## src/rtl/pipeline_types.sv

```systemverilog
// Shared types for the count-enable datapath.
// Edge strobes, measurement FSM states and report bundle.
package pipeline_types;

  localparam int MEAS_WIDTH = 16;

  typedef struct packed {
    logic rising;
    logic falling;
  } edges_t;

  typedef enum logic [1:0] {
    IDLE,
    ARMED,
    MEASURE,
    REPORT
  } meas_state_t;

  typedef struct packed {
    logic [MEAS_WIDTH-1:0] width;
    logic                  overflow;
    logic                  timeout;
  } meas_result_t;

endpackage

```

## src/rtl/pulse_width_ctrl_sat_counter.sv

```systemverilog
// Up-counter that clears on request and holds at MAX.
// The saturated flag is high whenever the count equals MAX.
module sat_counter #(
  parameter int               WIDTH = 16,
  parameter logic [WIDTH-1:0] MAX   = '1
) (
  input  logic             i_clk,
  input  logic             i_reset_n,
  input  logic             clear,
  input  logic             inc,
  output logic [WIDTH-1:0] count,
  output logic             saturated
);

  assign saturated = (count == MAX);

  always_ff @(posedge i_clk or negedge i_reset_n) begin
    if (!i_reset_n) begin
      count <= '0;
    end else if (clear) begin
      count <= '0;
    end else if (inc && !saturated) begin
      count <= count + 1'b1;
    end
  end

endmodule

```

## src/rtl/pulse_width_ctrl.sv

```systemverilog
// Pulse-width measurement sequencer: arm, wait for rising edge,
// count ticks until falling edge, report over valid/ready.
module pulse_width_ctrl
  import pipeline_types::*;
#(
  parameter int WIDTH         = 16,
  parameter int TIMEOUT_TICKS = 1000
) (
  input  logic             i_clk,
  input  logic             i_reset_n,
  input  edges_t           i_edges,
  input  logic             i_count_enable,
  input  logic             i_arm,
  input  logic             i_continuous,
  input  logic             i_abort,
  input  logic             i_ready,
  output logic             o_busy,
  output logic             o_valid,
  output logic [WIDTH-1:0] o_width,
  output logic             o_overflow,
  output logic             o_timeout
);

  localparam int TW =
    (TIMEOUT_TICKS > 1) ? $clog2(TIMEOUT_TICKS + 1) : 1;
  localparam logic [TW-1:0] T_LAST =
    TW'((TIMEOUT_TICKS > 0) ? TIMEOUT_TICKS - 1 : 0);

  meas_state_t  state;
  meas_state_t  state_n;
  meas_result_t res;

  logic [WIDTH-1:0] wcnt;
  logic [WIDTH-1:0] wnext;
  logic             wsat;
  logic [TW-1:0]    tcnt;
  logic             tsat;
  logic             ovf;
  logic             valid_q;
  logic             busy_q;
  logic             in_armed;
  logic             in_meas;
  logic             rise_go;
  logic             fall_go;
  logic             t_hit;
  logic             tick_in;

  assign in_armed = (state == ARMED);
  assign in_meas  = (state == MEASURE);
  assign rise_go  = in_armed && i_edges.rising;
  assign fall_go  = in_meas && i_edges.falling;
  assign tick_in  = i_count_enable && !wsat;
  assign wnext    = wcnt + {{(WIDTH-1){1'b0}}, tick_in};

  // Counter sits one short of the limit; the next tick is the timeout.
  assign t_hit = (TIMEOUT_TICKS != 0) && i_count_enable && tsat;

  sat_counter #(
    .WIDTH (WIDTH)
  ) u_width_cnt (
    .i_clk     (i_clk),
    .i_reset_n (i_reset_n),
    .clear     (rise_go),
    .inc       (in_meas && i_count_enable),
    .count     (wcnt),
    .saturated (wsat)
  );

  sat_counter #(
    .WIDTH (TW),
    .MAX   (T_LAST)
  ) u_tmo_cnt (
    .i_clk     (i_clk),
    .i_reset_n (i_reset_n),
    .clear     (!in_armed),
    .inc       (in_armed && i_count_enable),
    .count     (tcnt),
    .saturated (tsat)
  );

  always_comb begin
    state_n = state;
    unique case (state)
      IDLE: begin
        if (i_arm) state_n = ARMED;
      end
      ARMED: begin
        if (i_edges.rising) state_n = MEASURE;
        else if (t_hit)     state_n = REPORT;
      end
      MEASURE: begin
        if (i_edges.falling) state_n = REPORT;
      end
      REPORT: begin
        if (valid_q && i_ready)
          state_n = i_continuous ? ARMED : IDLE;
      end
    endcase
    if (i_abort) state_n = IDLE;
  end

  always_ff @(posedge i_clk or negedge i_reset_n) begin
    if (!i_reset_n) begin
      state   <= IDLE;
      valid_q <= 1'b0;
      busy_q  <= 1'b0;
    end else begin
      state   <= state_n;
      valid_q <= (state_n == REPORT);
      busy_q  <= (state_n != IDLE);
    end
  end

  always_ff @(posedge i_clk or negedge i_reset_n) begin
    if (!i_reset_n) begin
      ovf <= 1'b0;
    end else if (rise_go) begin
      ovf <= 1'b0;
    end else if (in_meas && i_count_enable && wsat) begin
      ovf <= 1'b1;
    end
  end

  always_ff @(posedge i_clk or negedge i_reset_n) begin
    if (!i_reset_n) begin
      res <= '0;
    end else begin
      unique case (1'b1)
        i_abort: begin
          res <= '0;
        end
        fall_go: begin
          res.width    <= MEAS_WIDTH'(wnext);
          res.overflow <= ovf || (i_count_enable && wsat);
          res.timeout  <= 1'b0;
        end
        (in_armed && !i_edges.rising && t_hit): begin
          res.width    <= '0;
          res.overflow <= 1'b0;
          res.timeout  <= 1'b1;
        end
        default: begin
          res <= res;
        end
      endcase
    end
  end

  assign o_busy     = busy_q;
  assign o_valid    = valid_q;
  assign o_width    = res.width[WIDTH-1:0];
  assign o_overflow = res.overflow;
  assign o_timeout  = res.timeout;

endmodule

```

## config.mk

```make
export PLATFORM = asap7
export DESIGN_NAME = pulse_width_ctrl
export DESIGN_NICKNAME = d
export VERILOG_FILES = /design/src/rtl/pipeline_types.sv /design/src/rtl/pulse_width_ctrl_sat_counter.sv /design/src/rtl/pulse_width_ctrl.sv
export SDC_FILE = /design/constraint.sdc
export NUM_CORES = 1
export LEC_CHECK = 0
export ABC_CLOCK_PERIOD_IN_PS = 565
export BUFFER_PORTS_ARGS = -buffer_cell BUFx2_ASAP7_75t_R
export CORE_UTILIZATION = 58
export CORNER = TC
export CTS_BUF_LIST = BUFx4_ASAP7_75t_R BUFx8_ASAP7_75t_R BUFx16f_ASAP7_75t_R
export CTS_CLUSTER_SIZE = 24
export DETAILED_ROUTE_END_ITERATION = 8
export HOLD_SLACK_MARGIN = 3.0
export PLACE_DENSITY = 0.8
export SLEW_MARGIN = 25
export SYNTH_ARGS = -nofsm -noshare
export SYNTH_HDL_FRONTEND = slang
export SYNTH_SLANG_ARGS = --single-unit
```

## constraint.sdc

```tcl
# times in ps, capacitances in fF
create_clock -name i_clk -period 565 [get_ports i_clk]
set_clock_uncertainty 15 [all_clocks]
set_input_delay 113 -clock i_clk [delete_from_list [all_inputs] [get_ports i_clk]]
set_output_delay 113 -clock i_clk [all_outputs]
set_load 2 [all_outputs]
```

Yosys cells after proc, flatten, opt, wreduce, memory -nomap -nowiden

Cells that the tools add are included.

Add/sub/neg operators: 3
Eq/ne operators: 7
Muxes and demuxes: 15
Reduce and logical (&&, ||, !) cells: 22

Operators with widths:

| operator                                                                 | number |
|---|---|
| 18-bit case mux with 3 select lines                                      | 1 |
| 16-bit 2-to-1 mux                                                        | 2 |
| 10-bit 2-to-1 mux                                                        | 2 |
| 16-bit by 1-bit adder with 16-bit output                                 | 1 |
| 16-bit by 1-bit adder with 16-bit output (second input constant)         | 1 |
| 16-bit == test (second input constant)                                   | 1 |
| 1-bit logical AND                                                        | 13 |
| 2-bit 2-to-1 mux                                                         | 6 |
| 10-bit by 1-bit adder with 10-bit output (second input constant)         | 1 |
| 10-bit == test (second input constant)                                   | 1 |
| 2-bit case mux with 4 select lines                                       | 1 |
| 2-bit == test (second input constant)                                    | 3 |
| 2-bit nonzero test                                                       | 3 |
| 1-bit zero test                                                          | 3 |
| 1-bit 2-to-1 mux                                                         | 3 |
| 3-bit nonzero test                                                       | 1 |
| 2-bit by 1-bit == test with 1-bit output (second input constant)         | 1 |
| 2-bit zero test                                                          | 1 |
| 2-bit by 1-bit inequality test with 1-bit output (second input constant) | 1 |
| 1-bit logical OR                                                         | 1 |

Flip-flop bits (word level): 49
Logic and storage cells: 56

Logic depth before layout (Yosys ltp)

Gate-level depths: netlist (run 1).

Word-level depth: 7
Gate-level depth with buffers: 9
Depth with buffers taken out: 5

Cells and area by module

A second synthesis (run 1) with hierarchy kept.

Cells, all modules: 314
Area total of the unflattened synthesis: 43.405 um2

By module, submodules not included:

| module                    | instances | cells an instance | area an instance (um2) | seq. area each (um2) |
|---|---|---|---|---|
| pulse_width_ctrl          | 1         | 166               | 22.322                 | 8.719 |
| sat_counter (u_width_cnt) | 1         | 88                | 12.903                 | 6.065 |
| sat_counter (u_tmo_cnt)   | 1         | 60                | 8.179                  | 3.791 |

Worst setup path before layout (run 1)

OpenSTA, ideal clock, no wires.

Path kind: register to register
From: register u_width_cnt.count[1]
To: register u_width_cnt.count[15]
Arrival: 312.6 ps
Data required time: 525.7 ps
Setup slack: 213.1 ps
Cell stages (with the launch flop): 8
Path buffers: 2
Clock period less this slack: 351.9 ps
Path through: DFFASRHQNx1 > OR5x1 > BUFx6f > OR2x2 > BUFx6f > OR5x1 > OR4x1 > AOI21x1

Word-level cells in the longest chain between the ends: 4
Elaborated cells between the ends (all ways): 7

RTL lines:

| what                                                                                             | RTL line                           | text |
|---|---|---|
| start, declared                                                                                  | pulse_width_ctrl_sat_counter.sv:11 | `output logic [WIDTH-1:0] count,` |
| start signal, assigned                                                                           | pulse_width_ctrl_sat_counter.sv:23 | `count <= count + 1'b1;` |
| parallel branches: the longest is 4 deep, another holds 16-bit by 1-bit adder with 16-bit output | n/a                                |  |

Parallel ways; which one is timed is not known. The select of a mux whose other input is x is not followed.
A chain may end at the register's enable or synchronous reset.

Worst setup path after layout (run 1)

From: register u_width_cnt.count[0]
To: register u_width_cnt.count[8]

Same word-level chain as after synthesis.

==> results.py, run 1 <==
metrics = {
    "detailed_routing": {
        "m4RoutedLength_um": 85,
        "vias_per_cell": 6.93,
        "wl_m2_um": 264,
        "drc": 0,
        "drtAntennaViolNets": 0,
        "wl_m3_um": 339,
        "wire_per_inst_um": 1.78,
        "drt-total-wl_um": 705,
        "dr.pass1.iters": 4,
        "num_vias": 2753,
        "drtIter0Drc": 62,
    },
    "job": {
        "maxCapViolCount": 0,
    },
    "setup_path": {
        "path_class": "register to register",
        "worst_ep_arrival_time_ps": 424,
        "end_kind": "register",
        "crit_path_start_kind": "register",
        "required_ps": 590,
        "crit_path_max_fanout": 18,
    },
    "sta": {
        "finalSetupViolations": 0,
        "fin_setup_tns_ps": 0,
        "hold_violations": 0,
        "fin_crit_ps": 399,
        "rsz0062_at_grt": "false",
        "finalMaxSlewViolations": 0,
        "finalCritPeriodShare_pct": 70.6,
        "relSlewSlack_pct": 28.7,
        "tightest_slew_ps": 228,
        "max_freq_mhz": 2510,
    },
    "clock_tree": {
        "cts_max_path_buffers": 2,
        "root_buffer": "BUFx4",
        "clk_pin_slew_ps": 27,
        "cts.sinks": 49,
        "cts_resized": 0,
        "cts_buffers": 5,
        "clock_latency_ps": 57,
        "postCtsHoldBufs": 0,
        "post-cts-setup-buffers": 0,
        "cts_htree_levels": 2,
        "tritoncts": "done",
    },
    "synth": {
        "synth_flop_cell": "DFFASRHQNx1",
        "synth_seq_area_share_pct": 47.3,
        "synth-seq-cells": 49,
        "synthCells": 268,
        "yosysWarningCount": 1,
        "synth.top_cell.area_share_pct": 47.3,
        "synthTopCellsByArea": "DFFASRHQNx1 (47%), OAI21x1 (5.3%), AO32x1 (4.5%)",
        "ys_types": 28,
        "async_flop_share_pct": 100,
        "mappedNetlistArea_sq_um": 39.3,
        "synth_top_area_cell": "DFFASRHQNx1",
        "syn_avg_cell_area_sq_um": 0.147,
    },
    "final_layout": {
        "utilization_pct": 67.7,
        "syn2layout_area_growth_pct": 13.8,
        "drive_above_1_share_pct": 24.3,
        "n_antenna_cell": 0,
        "fin_nets": 345,
        "layout_common_cells": "DFFASRHQNx1 (49), TIEHIx1 (49), INVx1 (36)",
    },
    "run_status": {
        "outcome": "complete, no violations",
    },
    "power": {
        "seqPwrFrac_pct": 44.7,
        "power_leakage_uw": 0.0307,
        "p_comb_share_pct": 15.2,
        "power_uw": 144,
        "p_clk_share_pct": 40.1,
        "power.internal_uw": 93.8,
        "switching_share_pct": 34.7,
        "cellPowerDensity_mw_per_mm2": 3210,
        "p_sw_uw": 49.8,
        "ir_drop_v": 0.00134,
    },
    "placement": {
        "routabilityCongestion": 0.582,
        "post-dp-hpwl_um": 502,
        "io_buffers": 28,
    },
    "global_routing": {
        "grt_overflow": 0,
        "grt_pass1_wl_mm": 1.14,
        "track_usage_pct": 8.57,
        "grt_pass1_vias": 2425,
        "grt_max_degree": 50,
    },
    "floorplan": {
        "rows": 30,
        "ios": 29,
        "fp.dieW_um": 10.2,
        "core_area_sq_um": 66.0,
        "start_util_pct": 59.5,
        "dieArea_sq_um": 105,
        "die_height_um": 10.2,
    },
    "hold_path": {
        "min_path_type": "register to register",
    },
}
## cell usage after synthesis, types with 9 or more instances
cell type	count
AO21x1	11
DFFASRHQNx1	49
BUFx2	11
AND2x2	9
AND3x1	17
OR2x2	13
OAI21x1	18
NAND2x1	12
OA211x2	10
AO32x1	15
INVx1	36
OR3x1	14
## sequential cells by signal (all words and copies together), names as in the netlist
| register | flops |
|---|---|
| o_busy | 1 |
| o_overflow | 1 |
| o_timeout | 1 |
| o_valid | 1 |
| o_width | 16 |
| ovf | 1 |
| state | 2 |
| u_tmo_cnt.count | 10 |
| u_width_cnt.count | 16 |
## area by class of cell
| type | instances | area (sq um) |
|---|---|---|
| clock inverter | 1 | 0.0729 |
| tap | 60 | 1.75 |
| fill | 379 | 21.3 |
| inverter | 36 | 1.57 |
| tie | 49 | 2.14 |
| multi-input combinational | 167 | 17.8 |
| clock buffer | 7 | 0.787 |
| sequential | 49 | 18.6 |
| timing repair buffer | 28 | 2.04 |
## worst max-delay path: stages, from the launching register on
cell and delay (ps):
DFFASRHQNx1 86, OR5x1 86, OR2x2 50, OAI21x1 75
OR3x1 40, AND3x1 26
## kinds of logic after synthesis
| group | count (synthesis) | synth area share, % |
|---|---|---|
| simple gates | 93 | 22.7 |
| compound gates | 65 | 18.8 |
| buf+inv | 51 | 7.38 |
| flops | 49 | 47.3 |
| xor+xnor | 9 | 3.67 |
| other cells | 1 | 0.111 |
## layer usage
layer | vias to the layer above | track usage [%] | part of all wire (%)
M3 | 166 | 16.6 | 48
M5 | 0 | 1.92 | 2.1
M4 | 17 | 2.36 | 12
M2 | 1544 | 21.1 | 37
M6 | 0 | 0 | 0
M7 | - | 0 | 0
M1 | 1026 | - | -
## through the flow
step / instances / hold slack (ps) / worst slack, ps / area [sq um]
5_1_grt: 397 / 48.3 / 155 / 44.7
6_report: 397 / 47.1 / 166 / 44.7
3_5_place_dp: 389 / 48.0 / 172 / 43.9
4_1_cts: 397 / 47.1 / 170 / 44.7
2_1_floorplan: 316 / 44.8 / 213 / 41.4
3_3_place_gp: 389 / 47.8 / 175 / 43.9
## power groups by stage
stage / registers (uW) / clock network (uW) / logic (uW)
finish: 64.2 / 57.6 / 21.9
global route: 64.4 / 60.8 / 23.2
CTS: 64.2 / 58.2 / 21.8
detailed placement: 66.3 / 0 / 21.7
global placement: 66.2 / 0 / 21.5
floorplan: 64.6 / 0 / 19.6
## path summary, 6_finish.rpt
check | startpoint | end | slack, ps | depth (start not counted)
max | u_width_cnt.count[0]$_DFFE_PN0P_ | u_width_cnt.count[8]$_DFFE_PN0P_ | 166 | 5
min | u_width_cnt.count[15]$_DFFE_PN0P_ | u_width_cnt.count[15]$_DFFE_PN0P_ | 47 | 1
max reg2reg | u_width_cnt.count[0]$_DFFE_PN0P_ | u_width_cnt.count[8]$_DFFE_PN0P_ | 166 | 5
min reg2reg | u_width_cnt.count[15]$_DFFE_PN0P_ | u_width_cnt.count[15]$_DFFE_PN0P_ | 47 | 1
max in group asynchronous | i_reset_n | u_width_cnt.count[14]$_DFFE_PN0P_ | 406 | 1
min in group asynchronous | i_reset_n | u_tmo_cnt.count[6]$_DFFE_PN0P_ | 74 | 1
(Power assumes the default switching activity.)
==> run 2: changes to the inputs <==
Settings changed: ABC_CLOCK_PERIOD_IN_PS 565 to 405.
Clock period 565 ps to 405 ps, I/O delays scaled along.
==> run 2 against run 1 <==
Critical path depth unchanged. Non-clock buffer count increased by 10. Hold slack got worse by 40 ps. Clock-buffer cell count decreased by 1. Power increased by 41%. Largest cell class unchanged. Cell area increased by 2.7%. Register-to-register slack got worse by 110 ps. Global-route usage increased by 0.37 points. First-iteration DRC count decreased by 21%. Sequential share of layout area decreased by 1.1 points. Wire length increased by 3.3%.
==> results.py, run 2 (synthesis results as in run 1) <==
metrics = {
    "run_status": {
        "outcome": "complete, no violations",
    },
    "floorplan": {
        "core_area_sq_um": 66.0,
        "rows": 30,
        "dieArea_sq_um": 105,
        "ios": 29,
        "fp.dieW_um": 10.2,
        "die_height_um": 10.2,
        "start_util_pct": 59.5,
    },
    "detailed_routing": {
        "drtIter0Drc": 49,
        "wire_per_inst_um": 1.79,
        "wl_m3_um": 353,
        "drt-total-wl_um": 728,
        "dr.pass1.iters": 4,
        "drtAntennaViolNets": 0,
        "drc": 0,
        "wl_m2_um": 260,
        "m4RoutedLength_um": 100,
        "vias_per_cell": 6.85,
        "num_vias": 2788,
        "highest_layer": "M5",
    },
    "sta": {
        "finalSetupViolations": 0,
        "fin_setup_tns_ps": 0,
        "fin_crit_ps": 344,
        "tightest_slew_ps": 103,
        "finalCritPeriodShare_pct": 85.0,
        "rsz0062_at_grt": "false",
        "hold_violations": 0,
        "relSlewSlack_pct": 67.9,
        "max_freq_mhz": 2900,
        "finalMaxSlewViolations": 0,
    },
    "clock_tree": {
        "root_buffer": "BUFx4",
        "post-cts-setup-buffers": 0,
        "cts_buffers": 5,
        "clk_pin_slew_ps": 29,
        "cts_max_path_buffers": 2,
        "postCtsHoldBufs": 0,
        "cts.sinks": 49,
        "cts_resized": 0,
        "cts_htree_levels": 2,
        "clock_latency_ps": 59,
        "tritoncts": "done",
    },
    "setup_path": {
        "crit_path_max_fanout": 10,
        "max_stage_delay_ps": 89,
        "crit_family": "simple AND/OR/NAND/NOR gates",
        "crit_path_start_kind": "register",
        "end_kind": "register",
        "path_class": "register to register",
        "crit_chain": "OR3x1, OR2x2, OR5x1, OR4x1, AOI21x1",
        "worst_ep_arrival_time_ps": 371,
        "cp_slowest_cell": "DFFASRHQNx1",
        "worst-path-buf-inv": 0,
        "required_ps": 432,
    },
    "power": {
        "power_leakage_uw": 0.0331,
        "cellPowerDensity_mw_per_mm2": 4410,
        "ir_drop_v": 0.00160,
        "power_uw": 203,
    },
    "hold_path": {
        "min_path_type": "input port to asynchronous set/reset pin",
    },
    "final_layout": {
        "drive_above_1_share_pct": 26.5,
        "fin_nets": 355,
        "n_antenna_cell": 0,
        "layout_common_cells": "DFFASRHQNx1 (49), TIEHIx1 (49), INVx1 (36)",
        "syn2layout_area_growth_pct": 16.9,
    },
    "placement": {
        "io_buffers": 28,
        "routabilityCongestion": 0.562,
        "post-dp-hpwl_um": 525,
    },
    "global_routing": {
        "grt_pass1_wl_mm": 1.18,
        "grt_overflow": 0,
        "grt_max_degree": 50,
        "track_usage_pct": 8.94,
        "grt_pass1_vias": 2437,
    },
    "job": {
        "maxCapViolCount": 0,
    },
}
run 2: cell types whose count changed in the layout (fill, tap and decap cells not counted), sizes merged:
cell,change
INV,+1
BUF,+9
run 2: metrics by stage:
stage	util [%]	instances	setup slack, ps	hold WS (ps)	area (sq um)
floorplan	-	316	53.1	44.8	41.4
global placement	67.5	397	66.9	47.5	44.6
detailed placement	67.5	397	61.1	50.5	44.6
CTS	68.8	405	61.2	35.1	45.5
global route	69.5	407	51.6	8.04	45.9
finish	69.5	407	60.6	7.31	45.9
run 2: layout make-up:
cell class | count | area [sq um]
Clock buffer | 6 | 0.685
Clock inverter | 2 | 0.160
Fill cell | 360 | 20.1
Inverter | 36 | 1.57
Multi-Input combinational cell | 167 | 17.8
Sequential cell | 49 | 18.6
Tap cell | 60 | 1.75
Tie cell | 49 | 2.14
Timing Repair Buffer | 38 | 3.27
run 2: path summary, 6_finish.rpt:
check | startpoint | end | slack [ps] | depth (start not counted)
setup / recovery | u_width_cnt.count[5]$_DFFE_PN0P_ | u_width_cnt.count[15]$_DFFE_PN0P_ | 61 | 5
hold / removal | i_reset_n | o_valid$_DFF_PN0_ | 7 | 1
setup reg to reg | u_width_cnt.count[5]$_DFFE_PN0P_ | u_width_cnt.count[15]$_DFFE_PN0P_ | 61 | 5
hold reg to reg | u_width_cnt.count[15]$_DFFE_PN0P_ | u_width_cnt.count[15]$_DFFE_PN0P_ | 48 | 1
max in group asynchronous | i_reset_n | u_width_cnt.count[11]$_DFFE_PN0P_ | 274 | 3
min in group i_clk | i_abort | state[0]$_DFF_PN0_ | 35 | 3
run 2: per-layer routing:
| metal | vias to the layer above | GRT usage (%) |
|---|---|---|
| M1 | 1046 | - |
| M2 | 1511 | 22.1 |
| M3 | 214 | 17.1 |
| M4 | 17 | 2.84 |
| M5 | 0 | 1.83 |
| M6 | 0 | 0 |
| M7 | - | 0 |
run 2: report_power, final:
| group | total (uW) | internal, uW | switching (uW) |
|---|---|---|---|
| clock | 79.7 | 33.0 | 46.7 |
| sequential | 89.3 | 84.4 | 4.89 |
| combinational | 33.7 | 12.5 | 21.2 |
| total | 203 | 130 | 72.8 |
==> run 3: changes to the inputs <==
Settings changed: ABC_CLOCK_PERIOD_IN_PS 405 to 430.
Clock period 405 ps to 430 ps, I/O delays scaled along.
==> run 3 against run 2 <==
Wire length fell by 3.3%. Non-clock buffer count decreased by 8. First-iteration DRC count up 90%. Fmax decreased by 4.4%. Clock-buffer cell count grew 1. Hold slack improved by 36 ps. Critical path depth unchanged. Critical path type unchanged. Largest power group unchanged.
==> results.py, run 3 (synthesis results as in run 1) <==
metrics = {
    "run_status": {
        "outcome": "complete, no violations",
    },
    "hold_path": {
        "hp-start": "i_abort",
        "min_path_type": "input port to register",
    },
    "setup_path": {
        "worst_ep_arrival_time_ps": 387,
        "crit_path_max_fanout": 18,
        "crit_path_start_kind": "register",
        "reg2reg_slack_ps": 70,
        "startpoint": "u_width_cnt.count[8]$_DFFE_PN0P_",
        "rr_startpoint": "u_width_cnt.count[8]$_DFFE_PN0P_",
        "end_kind": "register",
        "path_class": "register to register",
        "required_ps": 457,
    },
    "power": {
        "p_comb_share_pct": 15.3,
        "power_leakage_uw": 0.0311,
        "cellPowerDensity_mw_per_mm2": 4200,
        "p_sw_uw": 65.2,
        "switching_share_pct": 34.6,
        "ir_drop_v": 0.00155,
        "p_clk_share_pct": 39.9,
        "power.internal_uw": 123,
        "seqPwrFrac_pct": 44.8,
    },
    "final_layout": {
        "seq_area_sq_um": 18.6,
        "n_antenna_cell": 0,
        "syn2layout_area_growth_pct": 14.2,
        "drive_above_1_share_pct": 24.8,
        "n_fill_cell": 359,
        "fin_nets": 347,
        "multiInputGateArea_sq_um": 17.8,
        "layout_common_cells": "DFFASRHQNx1 (49), TIEHIx1 (49), INVx1 (36)",
    },
    "sta": {
        "finalSetupViolations": 0,
        "tightest_slew_ps": 211,
        "hold_violations": 0,
        "rsz0062_at_grt": "false",
        "finalMaxSlewViolations": 0,
        "relSlewSlack_pct": 34.1,
        "max_freq_mhz": 2770,
        "fin_setup_tns_ps": 0,
        "finalWorstSetupSlack_ps": 69.6,
        "fin_crit_ps": 360,
        "finalCritPeriodShare_pct": 83.8,
    },
    "clock_tree": {
        "tritoncts": "done",
        "cts.sinks": 49,
        "root_buffer": "BUFx4",
        "clock_latency_ps": 58,
        "cts_max_path_buffers": 2,
        "clk_pin_slew_ps": 26,
        "cts_htree_levels": 2,
        "cts_resized": 0,
        "post-cts-setup-buffers": 0,
        "postCtsHoldBufs": 0,
        "cts_buffers": 5,
    },
    "global_routing": {
        "use_m4_pct": 2.60,
        "grtUsagem2_pct": 22.0,
        "grt_overflow": 0,
        "top_usage_layer": "M2",
        "grt_max_degree": 50,
        "use_m3_pct": 16.0,
        "grt_pass1_wl_mm": 1.14,
        "track_usage_pct": 8.62,
        "grt_pass1_vias": 2388,
    },
    "job": {
        "maxCapViolCount": 0,
    },
    "floorplan": {
        "dieArea_sq_um": 105,
        "core_area_sq_um": 66.0,
        "die_height_um": 10.2,
        "fp.dieW_um": 10.2,
        "rows": 30,
        "start_util_pct": 59.5,
        "ios": 29,
    },
    "placement": {
        "routabilityCongestion": 0.551,
        "io_buffers": 28,
        "post-dp-hpwl_um": 511,
        "dpl_worst_slack_ps": 76.0,
    },
    "detailed_routing": {
        "vias_per_cell": 6.82,
        "drtIter0Drc": 93,
        "drtAntennaViolNets": 0,
        "dr.pass1.iters": 4,
        "num_vias": 2720,
        "drc": 0,
        "drt-total-wl_um": 704,
        "wire_per_inst_um": 1.76,
    },
}
==> run 3: cell types whose count changed in the layout (fill, tap and decap cells not counted), sizes merged <==
cell | before | now
BUF | 44 | 37
INV | 38 | 37
==> run 3: worst max-delay path, cell delays in order, from the launching register on <==
cell,delay (ps)
DFFASRHQNx1,90
OR4x1,63
OR2x2,37
OAI21x1,68
OA211x2,50
AO21x1,18
==> run 3: cell type report <==
cell class,instances,area share [%]
well taps,60,3.90
flip-flops and latches,49,41.4
clock inverters,1,0.162
inverters,36,3.51
repair buffers,30,4.94
tie cells,49,4.77
clock buffers,7,1.75
multi-input cells,167,39.6
==> run 3: layer usage <==
metal	up-vias	wire, um	share of wire, %
M2	1499	268	38
M7	-	0	0
M1	1030	-	-
M6	0	0	0
M3	175	332	47
M4	16	87	12
M5	0	16	2.3
==> run 3: power groups by stage <==
| stage | registers, uW | clock network, uW | logic, uW |
|---|---|---|---|
| 3_3_place_gp | 86.9 | 0 | 28.4 |
| 5_1_grt | 84.8 | 78.5 | 30.5 |
| 6_report | 84.5 | 75.2 | 28.9 |
| 2_1_floorplan | 84.9 | 0 | 25.7 |
| 3_5_place_dp | 87.1 | 0 | 28.6 |
| 4_1_cts | 84.5 | 76.3 | 28.7 |
==> run 3: per-stage QoR <==
step / util [%] / power [uW] / area, sq um / cells / hold WS (ps)
after floorplan: - / 111 / 41.4 / 316 / 44.8
after global placement: 66.7 / 115 / 44.0 / 391 / 47.8
after detailed placement: 66.7 / 116 / 44.0 / 391 / 48.4
after CTS: 68.0 / 189 / 44.9 / 399 / 42.5
after global routing: 68.0 / 194 / 44.9 / 399 / 42.1
final: 68.0 / 189 / 44.9 / 399 / 43.2
==> run 3: final timing paths <==
check                      cells past startpoint                                end
max                                            5   u_width_cnt.count[4]$_DFFE_PN0P_
min                                            3                 state[0]$_DFF_PN0_
max reg2reg                                    5   u_width_cnt.count[4]$_DFFE_PN0P_
min reg2reg                                    1  u_width_cnt.count[15]$_DFFE_PN0P_
max in group asynchronous                      1                    ovf$_DFFE_PN0P_
min in group asynchronous                      1     u_tmo_cnt.count[2]$_DFFE_PN0P_
